$ cat config.mk
export PLATFORM = ihp-sg13g2
export DESIGN_NAME = register_bank_nw
export DESIGN_NICKNAME = d
export VERILOG_FILES = /design/src/rtl/regfile_pkg.sv /design/src/rtl/register_bank_nw_reg_entry.sv /design/src/rtl/register_bank_nw.sv
export SDC_FILE = /design/constraint.sdc
export NUM_CORES = 1
export LEC_CHECK = 0
export CORE_ASPECT_RATIO = 0.6
export CORE_UTILIZATION = 50
export DETAILED_ROUTE_END_ITERATION = 8
export DONT_BUFFER_PORTS = 1
export GPL_ROUTABILITY_DRIVEN = 0
export GPL_TIMING_DRIVEN = 1
export HOLD_SLACK_MARGIN = 0.15
export PLACE_DENSITY = 0.67
export SYNTH_ARGS = -nofsm -noshare
export SYNTH_HDL_FRONTEND = slang
export SYNTH_SLANG_ARGS = --single-unit
export TNS_END_PERCENT = 100
$ cat constraint.sdc
create_clock -name clk -period 2.8 [get_ports clk]
set_input_delay 0 -clock clk [delete_from_list [all_inputs] [get_ports clk]]
set_output_delay 0 -clock clk [all_outputs]
set_load 0.01 [all_outputs]
$ cat src/rtl/regfile_pkg.sv
// Shared defaults and elaboration helpers for the register bank and its entries.
package regfile_pkg;

  localparam int DEF_WIDTH    = 16;
  localparam int DEF_DEPTH    = 8;
  localparam int DEF_ZERO_REG = 1;

  // Ceiling log2, used to size entry indices from the entry count.
  function automatic int clog2(input int value);
    int result;
    result = 32'sd0;
    for (int v = value - 32'sd1; v > 32'sd0; v = v / 32'sd2) begin
      result = result + 32'sd1;
    end
    return result;
  endfunction

endpackage

$ cat src/rtl/register_bank_nw_reg_entry.sv
// One storage entry of the register bank: WIDTH-bit register with load enable.
module reg_entry
  import regfile_pkg::*;
#(
  parameter int WIDTH = DEF_WIDTH
) (
  input  logic             clk,
  input  logic             rst,
  input  logic             load,
  input  logic [WIDTH-1:0] d,
  output logic [WIDTH-1:0] q
);

  // Entry storage: cleared asynchronously, captures d on a load cycle.
  always_ff @(posedge clk or posedge rst) begin
    if (rst) begin
      q <= '0;
    end else if (load) begin
      q <= d;
    end else begin
      q <= q;
    end
  end

endmodule

$ cat src/rtl/register_bank_nw.sv
// Register bank with per-entry pending (busy) tracking, write bypass to two
// combinational read ports and a sticky protocol-error flag.
module register_bank_nw
  import regfile_pkg::*;
#(
  parameter int WIDTH    = DEF_WIDTH,
  parameter int DEPTH    = DEF_DEPTH,
  parameter int ZERO_REG = DEF_ZERO_REG,
  localparam int AW      = clog2(DEPTH)
) (
  input  logic             clk,
  input  logic             rst,
  input  logic             w_en,
  input  logic [AW-1:0]    w_addr,
  input  logic [WIDTH-1:0] w_data,
  input  logic             rsv_en,
  input  logic [AW-1:0]    rsv_addr,
  input  logic [AW-1:0]    r0_addr,
  output logic [WIDTH-1:0] r0_data,
  output logic             r0_busy,
  input  logic [AW-1:0]    r1_addr,
  output logic [WIDTH-1:0] r1_data,
  output logic             r1_busy,
  output logic [DEPTH-1:0] busy,
  output logic             err
);

  localparam bit          HAS_ZERO = (ZERO_REG != 32'sd0);
  localparam bit          POW2     = ((32'sd1 << AW) == DEPTH);
  localparam logic [AW:0] DEPTH_L  = (AW + 1)'(DEPTH);

  logic             w_in_range_s;
  logic             rsv_in_range_s;
  logic             w_zero_s;
  logic             rsv_zero_s;
  logic             w_valid_s;
  logic             rsv_valid_s;
  logic             rsv_hit_busy_s;
  logic             err_set_s;
  logic [DEPTH-1:0] busy_r;
  logic [DEPTH-1:0] busy_nxt_s;
  logic             err_r;
  logic [WIDTH-1:0] entry_s   [DEPTH];
  logic [AW-1:0]    rd_addr_s [2];
  logic [WIDTH-1:0] rd_data_s [2];
  logic             rd_busy_s [2];

  // With a power-of-2 depth every index is a real entry.
  generate
    if (POW2) begin : g_pow2
      assign w_in_range_s   = 1'b1;
      assign rsv_in_range_s = 1'b1;
    end else begin : g_npow2
      assign w_in_range_s   = ({1'b0, w_addr} < DEPTH_L);
      assign rsv_in_range_s = ({1'b0, rsv_addr} < DEPTH_L);
    end
  endgenerate

  assign w_zero_s    = HAS_ZERO && (w_addr == '0);
  assign rsv_zero_s  = HAS_ZERO && (rsv_addr == '0);
  assign w_valid_s   = w_en && w_in_range_s && !w_zero_s;
  assign rsv_valid_s = rsv_en && rsv_in_range_s && !rsv_zero_s;

  generate
    for (genvar i = 0; i < DEPTH; i++) begin : g_entry
      if (HAS_ZERO && (i == 0)) begin : g_zero
        assign entry_s[i] = '0;
      end else begin : g_reg
        logic load_s;
        assign load_s = w_valid_s && (w_addr == AW'(i));
        reg_entry #(.WIDTH(WIDTH)) u_entry (
          .clk  (clk),
          .rst  (rst),
          .load (load_s),
          .d    (w_data),
          .q    (entry_s[i])
        );
      end
    end
  endgenerate

  // Busy next-state: a write clears its entry, then a reserve sets its entry so it wins.
  always_comb begin
    busy_nxt_s     = busy_r;
    rsv_hit_busy_s = 1'b0;
    for (int i = 0; i < DEPTH; i++) begin
      if (w_valid_s && (w_addr == AW'(i))) begin
        busy_nxt_s[i] = 1'b0;
      end else begin
        busy_nxt_s[i] = busy_nxt_s[i];
      end
    end
    for (int i = 0; i < DEPTH; i++) begin
      if (rsv_valid_s && (rsv_addr == AW'(i))) begin
        busy_nxt_s[i]  = 1'b1;
        rsv_hit_busy_s = busy_r[i];
      end else begin
        busy_nxt_s[i]  = busy_nxt_s[i];
        rsv_hit_busy_s = rsv_hit_busy_s;
      end
    end
  end

  // Reserving a busy entry is only legal when the same cycle's write releases it.
  assign err_set_s = (w_en && !w_in_range_s)
                   || (rsv_en && !rsv_in_range_s)
                   || (rsv_hit_busy_s && !(w_valid_s && (w_addr == rsv_addr)));

  // Busy vector and sticky error flag.
  always_ff @(posedge clk or posedge rst) begin
    if (rst) begin
      busy_r <= '0;
      err_r  <= 1'b0;
    end else begin
      busy_r <= busy_nxt_s;
      err_r  <= err_r | err_set_s;
    end
  end

  assign rd_addr_s[0] = r0_addr;
  assign rd_addr_s[1] = r1_addr;

  // Read ports: stored value and busy flag, overridden by a same-cycle valid write.
  always_comb begin
    for (int p = 0; p < 2; p++) begin
      rd_data_s[p] = '0;
      rd_busy_s[p] = 1'b0;
      for (int i = 0; i < DEPTH; i++) begin
        if (rd_addr_s[p] == AW'(i)) begin
          rd_data_s[p] = entry_s[i];
          rd_busy_s[p] = busy_r[i];
        end else begin
          rd_data_s[p] = rd_data_s[p];
          rd_busy_s[p] = rd_busy_s[p];
        end
      end
      if (rst) begin
        rd_data_s[p] = '0;
        rd_busy_s[p] = 1'b0;
      end else if (w_valid_s && (w_addr == rd_addr_s[p])) begin
        rd_data_s[p] = w_data;
        rd_busy_s[p] = 1'b0;
      end else begin
        rd_data_s[p] = rd_data_s[p];
        rd_busy_s[p] = rd_busy_s[p];
      end
    end
  end

  assign r0_data = rd_data_s[0];
  assign r0_busy = rd_busy_s[0];
  assign r1_data = rd_data_s[1];
  assign r1_busy = rd_busy_s[1];
  assign busy    = busy_r;
  assign err     = err_r;

endmodule

# --- After elaboration in Yosys (flattened, before gate mapping) ---
# Index checks and enable logic that the tools add are counted.
op_classes:
  n_eq_ne: 31
  mux: 62
  bitwise_logic: 1
  reduce_logical: 37
op_table:
  columns: ["op", "n"]
  rows:
  - ["2-to-1 mux 16 bit", 18]
  - ["equality test 3 bit, second input constant", 16]
  - ["2-to-1 mux 1 bit", 44]
  - ["equality test 3 x 2 -> 1 bit, second input constant", 8]
  - ["logical AND 1 bit", 22]
  - ["nonzero test 2 bit", 8]
  - ["equality test 3 x 1 -> 1 bit, second input constant", 4]
  - ["logical NOT 3 bit", 4]
  - ["equality test 3 bit", 3]
  - ["logical NOT 1 bit", 3]
  - ["OR 1 bit", 1]
totals:
  ff_bits: 121
  in_bits: 32
  output_inout_bits: 43
  elab_cells: 147

# --- Logic depth before layout (Yosys ltp) ---
# Gate-level depths: netlist of run 1.
depth:
  word_depth: 14
  ltp_mapped: 8
  depth_no_buf: 5

# --- By module ---
# A second synthesis of run 1 with hierarchy kept.
hier_totals:
  hier_cells: 672
  area_unflattened_um2: 13722.6
by_module_without_submodules:
  columns: ["mod", "instances", "cells_per_inst", "area_each_um2", "seq_area_each_um2"]
  rows:
  - ["reg_entry", 7, 35, 1181.2, 783.8]
  - ["register_bank_nw", 1, 427, 5454.4, 391.9]

# --- Least setup slack after synthesis of run 1 ---
# No wires, ideal clock.
synth_path:
  path_kind: "input port to output port"
  from: "in rst"
  to: "out r0_busy"
  arrival_time_ps: 2416
  t_required_ps: 2800
  path_slack_ps: 384
  stages: 4
  n_path_buf: 2
  path_cell_list: "buf_2 inv_1 buf_1 and3_1"
synth_via:
  elab_chain_len: 1
synth_rtl:
  columns: ["item", "line_no", "rtl"]
  rows:
  - ["start: declaration", "register_bank_nw.sv:12", "input logic rst,"]
  - ["2-to-1 mux 1 bit", "register_bank_nw.sv:137", "if (rst) begin"]
  - ["end: declaration", "register_bank_nw.sv:20", "output logic r0_busy,"]
# No other way between the ends.

# --- Worst setup path in the final report of run 1 ---
layout_path:
  from: "in rst"
  to: "out r1_data[13]"
layout_via:
  elab_chain_len: 1
layout_rtl:
  columns: ["item", "line_no", "rtl"]
  rows:
  - ["2-to-1 mux 16 bit", "register_bank_nw.sv:137", null]
  - ["end: declaration", "register_bank_nw.sv:22", "output logic [WIDTH-1:0] r1_data,"]
# No other way between the ends.

==> results of run 1 <==
-- kinds of logic (layout without fill, tap and decap cells) --
logic type | Yosys count | in the layout | synth area share (%)
AO/OA/AOI/OAI | 164 | 164 | 12.6
XOR/XNOR | 6 | 6 | 0.652
buffers and inverters | 85 | 155 | 7.82
flip-flops | 120 | 120 | 44.0
multiplexers | 163 | 163 | 24.2
other | 1 | 1 | 0.0543
AND/OR/NAND/NOR | 161 | 161 | 10.7
-- worst min-delay path by stage --
stage | from | to | slack [ns]
floorplan | rsv_en | err | 0.11
global route | w_data[3] | g_entry[2].g_reg.u_entry.q[3] | 0.16
detailed placement | rst | r0_data[2] | 0.04
CTS | w_data[14] | r0_data[14] | 0.15
finish | w_data[10] | r1_data[10] | 0.14
global placement | rst | r0_data[3] | 0.05
-- final cells by class --
type / count / area (sq um)
Inverter: 9 / 49.0
Fill cell: 1342 / 11400
Multi-Input combinational cell: 494 / 6440
Timing Repair Buffer: 89 / 963
Clock inverter: 8 / 43.5
Tie cell: 1 / 7.26
Sequential cell: 120 / 5880
Clock buffer: 49 / 1500
-- power groups by stage --
| stage | sequential (mW) | combinational [mW] | clock [mW] |
|---|---|---|---|
| 6_report | 2.99 | 0.733 | 2.39 |
| 5_1_grt | 3.02 | 0.800 | 2.49 |
| 4_1_cts | 2.98 | 0.725 | 2.39 |
| 3_5_place_dp | 2.99 | 0.663 | 0 |
| 3_3_place_gp | 2.98 | 0.651 | 0 |
| 2_1_floorplan | 2.92 | 0.628 | 0 |
-- routing by layer --
layer,track usage [%],share of wire (%),vias up
Metal1,-,-,2788
Metal2,24.8,45,2906
Metal3,18.5,50,232
Metal4,0.191,5.0,13
Metal5,0,0.28,-
-- through the flow --
stage	util, %	cells	power [mW]	worst slack, ns
after floorplan	-	700	3.55	0.240
after global placement	48.4	673	3.63	1.63
after detailed placement	48.4	673	3.65	1.61
after CTS	56.4	764	6.10	0.803
after global routing	56.6	770	6.31	0.767
final	56.6	770	6.11	0.878
-- layout by cell type, fill, tap and decap left out, types with 4 or more instances in the layout --
| cell | instances |
|---|---|
| mux2_1 | 149 |
| nor2b_1 | 15 |
| a22oi_1 | 39 |
| inv_1 | 17 |
| nand3_1 | 12 |
| nor3_2 | 7 |
| nor2_2 | 12 |
| buf_16 | 16 |
| dlygate4sd3_1 | 35 |
| and3_1 | 4 |
| mux4_1 | 14 |
| nand2b_1 | 7 |
| o21ai_1 | 61 |
| xnor2_1 | 6 |
| nand2_1 | 49 |
| nor3_1 | 12 |
| dfrbpq_1 | 120 |
| a21oi_1 | 40 |
| buf_8 | 33 |
| nor2_1 | 32 |
| buf_1 | 54 |
| a221oi_1 | 19 |
-- registers in the layout, summed over array words and instances (netlist names) --
| signal | flops |
|---|---|
| g_entry.g_reg.u_entry.q | 112 |
| err | 1 |
| busy | 7 |
-- what timing repair did --
item                                    4_1_cts  5_1_grt
hold buffers                                 34        1
endpoints found under the setup margin        0        0
resized for setup                             0        0
endpoints found under the hold margin       147        1
==> metrics.yaml, run 1 <==
status: "finished, violations left"
failed_checks: "max-fanout violations"
dieArea_sq_mm: 0.0398
vias: 5939
max_freq_mhz: 520
min_period_ns: 1.92
critPathTopFamily: "buffers and inverters"
cts_root_buffer: "buf_8"
worst_pin_slew_ns: 0.555
dieHeight_um: 162
synth_cells: 700
ys_types: 31
min_period_over_period_pct: 68.6
die_x_um: 246
finalHoldViolCount: 0
critPathLaunchType: "input pin"
clk_path_buf_depth: 3
numCtsBuffers: 49
cts_tree: "built"
pwr-share-comb_pct: 12.0
route.metal4.wl_mm: 1.60
metal2_length_mm: 14.5
hold_depth: 2
grt_usage_pct: 10.7
wirelength_mm: 32.0
startpoint: "rst"
holdWs_ns: 0.142
crit-reg2reg-capture: "err"
p_sw_mw: 1.23
route.metal3.wl_mm: 15.9
critPathKind: "in -> out"
skew_ns: 0.00323
clock_sinks: 120
path_max_fanout: 8
r2r_cells: 6
grt_pass1_wl_mm: 48.3
setup_viol: 0
finalMaxSlewViolations: 0
yosys_warnings: 1
path_buf_inv: 7
place_hpwl_mm: 21.2
cap_violations: 0
slew_headroom_pct: 77.9
pwr-share-seq_pct: 48.9
end_kind: "output pin"
internal_power_mw: 4.88
tap_cells: 0
pwr-share-clk_pct: 39.1
netlist_area_sq_mm: 0.0134
port_buffers: 0
avgRoutedWirePerCell_um: 41.6
switching_share_pct: 20.1
rows: 33
synthFlopType: "dfrbpq_1"
cpMaxStageDelayCell: "dlygate4sd3_1"
antenna_left: 0
synth_top_cells_by_area: "dfrbpq_1 44%, mux2_1 20%, o21ai_1 4.1%"
yosys.area.top_type: "dfrbpq_1"
cp.required_ns: 2.80
grt.overflow.total: 0
final_nets: 796
synth_seq_cells: 120
min_path_type: "in -> out"
setup_tns_ns: 0
seq_area_frac_synth_pct: 44.0
post-route-drc-count: 0
first_pass_iters: 5
arrival_ns: 1.92
post-cts-setup-buffers: 0
yosysMostFrequentCell: "mux2_1"
synth_top_cell_area_share_pct: 44.0
rsz0062_at_grt: "no"
final_cell_area_sq_mm: 0.0149
drt-initial-drc-count: 396
p_per_area_mw_per_mm2: 411
grt_pass1_vias: 6071
area_growth_pct: 11.3
crit_cells: 9
endpoint: "r1_data[13]"
place_area_sq_mm: 0.0127
max_stage_delay_ns: 0.43
syn_avg_cell_area_sq_um: 19.1
num_antenna_cells: 0
path_cells: "dlygate4sd3_1 > buf_1 > inv_1 > buf_1 > buf_1 > buf_1 > buf_1 > o21ai_1 > a21oi_1"
antenna_found_initial: 0
io_pins: 75
core_sq_mm: 0.0263
leakagePower_nw: 833
synth_nets: 732
insertion_delay_ns: 0.36
grt_max_degree: 53
htreeDepth: 5
irDropWorstVdd_mv: 4.53
drv_fanout: 1
regToRegSetupSlack_ns: 1.53
drive_gt1_share_pct: 9.35
reg2reg_from: "busy[2]"
timing.critical_path.mode_cell: "buf_1"
synthTopCellsByCount: "149 x mux2_1, 120 x dfrbpq_1, 61 x o21ai_1"
post_drt_via_cell_ratio: 7.71
initial_core_util_pct: 50.9
Note: power is estimated with default switching activity, not from simulation.
==> inputs of run 2 (changes only) <==
PLACE_DENSITY = 0.7   (was 0.67)
clock period = 1.6 ns   (was 2.8 ns; I/O delays follow)
==> run 2 against run 1 <==
Net effect:
- the run still ends with max-fanout violations unresolved
- sequential share of layout area fell by 0.77 points
- clock power rose by 76%
- setup slack got worse by 0.78 ns
- final cell count rose by 2.3%
- clock skew barely moved
- clock-buffer cell count did not move
- sequential power rose by 75%
- global-route usage rose by 0.17 points
- critical path type unchanged
- largest power group unchanged
==> metrics.yaml, run 2 (same netlist as run 1, synthesis figures left out) <==
drt-initial-drc-count: 519  # +31%
place_hpwl_mm: 21.4  # +1.3%
post_drt_via_cell_ratio: 7.86  # +1.9%
grt_max_degree: 53  # unchanged
final_common_cell: "mux2_1"
vias: 6194  # +4.3%
rsz0062_at_grt: "no"
min_path_type: "in -> out"
core_sq_mm: 0.0263  # unchanged
place_area_sq_mm: 0.0128  # +0.73%
cts_root_buffer: "buf_8"
drive_gt1_share_pct: 10.7  # +1.3 points
dr.max_layer_used: "Metal5"
cp.required_ns: 1.60  # -1.20 ns
post-cts-setup-buffers: 0  # unchanged
wirelength_mm: 33.0  # +3.1%
insertion_delay_ns: 0.37  # about the same
numPlacedInstances: 679  # +0.89%
setup_viol: 0  # unchanged
grt_pass1_vias: 6103  # +0.53%
numCtsBuffers: 49  # unchanged
route.metal4.wl_mm: 1.57  # -1.6%
dieArea_sq_mm: 0.0398  # unchanged
worst_pin_slew_ns: 0.482  # -0.0727 ns
grt_usage_pct: 10.9  # +0.17 points
cap_violations: 0  # unchanged
finalMaxSlewViolations: 0  # unchanged
final_cell_mix: "149 x mux2_1, 120 x dfrbpq_1, 61 x o21ai_1, 49 x nand2_1, 49 x buf_1"
holdWs_ns: 0.143  # +0.00105 ns
final_cell_area_sq_mm: 0.0152  # +2.0%
max_freq_mhz: 666
grt.overflow.total: 0  # unchanged
die_x_um: 246  # unchanged
status: "finished, violations left"
power.total_mw: 10.8  # +76%
critPathKind: "in -> out"
rows: 33  # unchanged
num_antenna_cells: 0  # unchanged
largest_reg_flops: 112  # unchanged
initial_core_util_pct: 50.9  # unchanged
antenna_left: 0  # unchanged
route.metal3.wl_mm: 15.6  # -1.9%
min_period_over_period_pct: 93.8
drv_fanout: 1  # unchanged
metal2_length_mm: 15.8  # +9.0%
skew_ns: 0.00341  # +0.000176 ns
finalWorstSetupSlack_ns: 0.0988  # -0.780 ns
slew_headroom_pct: 80.8  # +2.9 points
first_pass_iters: 7  # +2
htreeDepth: 5  # unchanged
clk_path_buf_depth: 3  # unchanged
tap_cells: 0  # unchanged
io_pins: 75  # unchanged
final_cells: 788  # +2.3%
post-route-drc-count: 0  # unchanged
clock_sinks: 120  # unchanged
top_register: "g_entry.g_reg.u_entry.q"
irDropWorstVdd_mv: 20.4  # +350%
end_kind: "output pin"
critPathLaunchType: "input pin"
setup_tns_ns: 0  # unchanged
min_period_ns: 1.50
final_nets: 814  # +2.3%
arrival_ns: 1.50  # -0.42 ns
area_growth_pct: 13.6
pre_cts_ws_ns: 0.532  # -1.08 ns
utilization_pct: 57.8  # +1.1 points
grt_pass1_wl_mm: 48.6  # +0.72%
leakagePower_nw: 820  # -1.6%
cts_tree: "built"
avgRoutedWirePerCell_um: 41.9  # +0.74%
path_max_fanout: 8  # unchanged
dieHeight_um: 162  # unchanged
p_per_area_mw_per_mm2: 709  # +73%
failed_checks: "max-fanout violations"
finalHoldViolCount: 0  # unchanged
antenna_found_initial: 0  # unchanged
port_buffers: 0  # unchanged
[run 2: cell types whose count changed in the layout (fill, tap and decap cells not counted), sizes merged]
cell,change
dlygate4sd3,+12
buf,+6
[run 2: worst max-delay path, cell delays in order]
cell	delay, ns
dlygate4sd3_1	0.45
nor2_2	0.12
or3_1	0.12
a21oi_2	0.19
buf_1	0.23
a221oi_1	0.38
[run 2: where the power goes]
part / total [mW] / switching [mW] / internal (mW)
Sequential: 5.22 / 0.372 / 4.84
Clock: 4.21 / 1.24 / 2.97
Combinational: 1.34 / 0.574 / 0.762
Total: 10.8 / 2.19 / 8.58
[run 2: metal layers]
metal   up-vias  global-route usage (%)
Metal5        -                       0
Metal4       17                   0.213
Metal3      287                    17.9
Metal2     3072                    26.3
Metal1     2818                       -
[run 2: final cells by class]
cell class                 instances  area [sq um]
fill                            1332         11100
multi-input combinational        494          6440
sequential                       120          5880
clock buffer                      49          1500
timing repair buffer             107          1250
inverter                           9          49.0
clock inverter                     8          43.5
tie                                1          7.26
[run 2: repair_timing]
action / CTS / global route
hold buffers: 45 / 2
endpoints found under the hold margin: 140 / 2
gates resized for setup: 0 / 2
setup endpoints to repair: 0 / 3
[run 2: worst paths after layout]
path	startpoint	endpoint	slack (ns)	cells past startpoint
max in group asynchronous	rst	err	0.76	5
min	w_data[10]	r1_data[10]	0.14	2
min reg2reg	g_entry[4].g_reg.u_entry.q[8]	g_entry[4].g_reg.u_entry.q[8]	0.30	2
max reg2reg	busy[2]	err	0.36	6
max	w_addr[2]	r0_data[6]	0.1	6
min in group asynchronous	rst	g_entry[2].g_reg.u_entry.q[2]	0.24	2
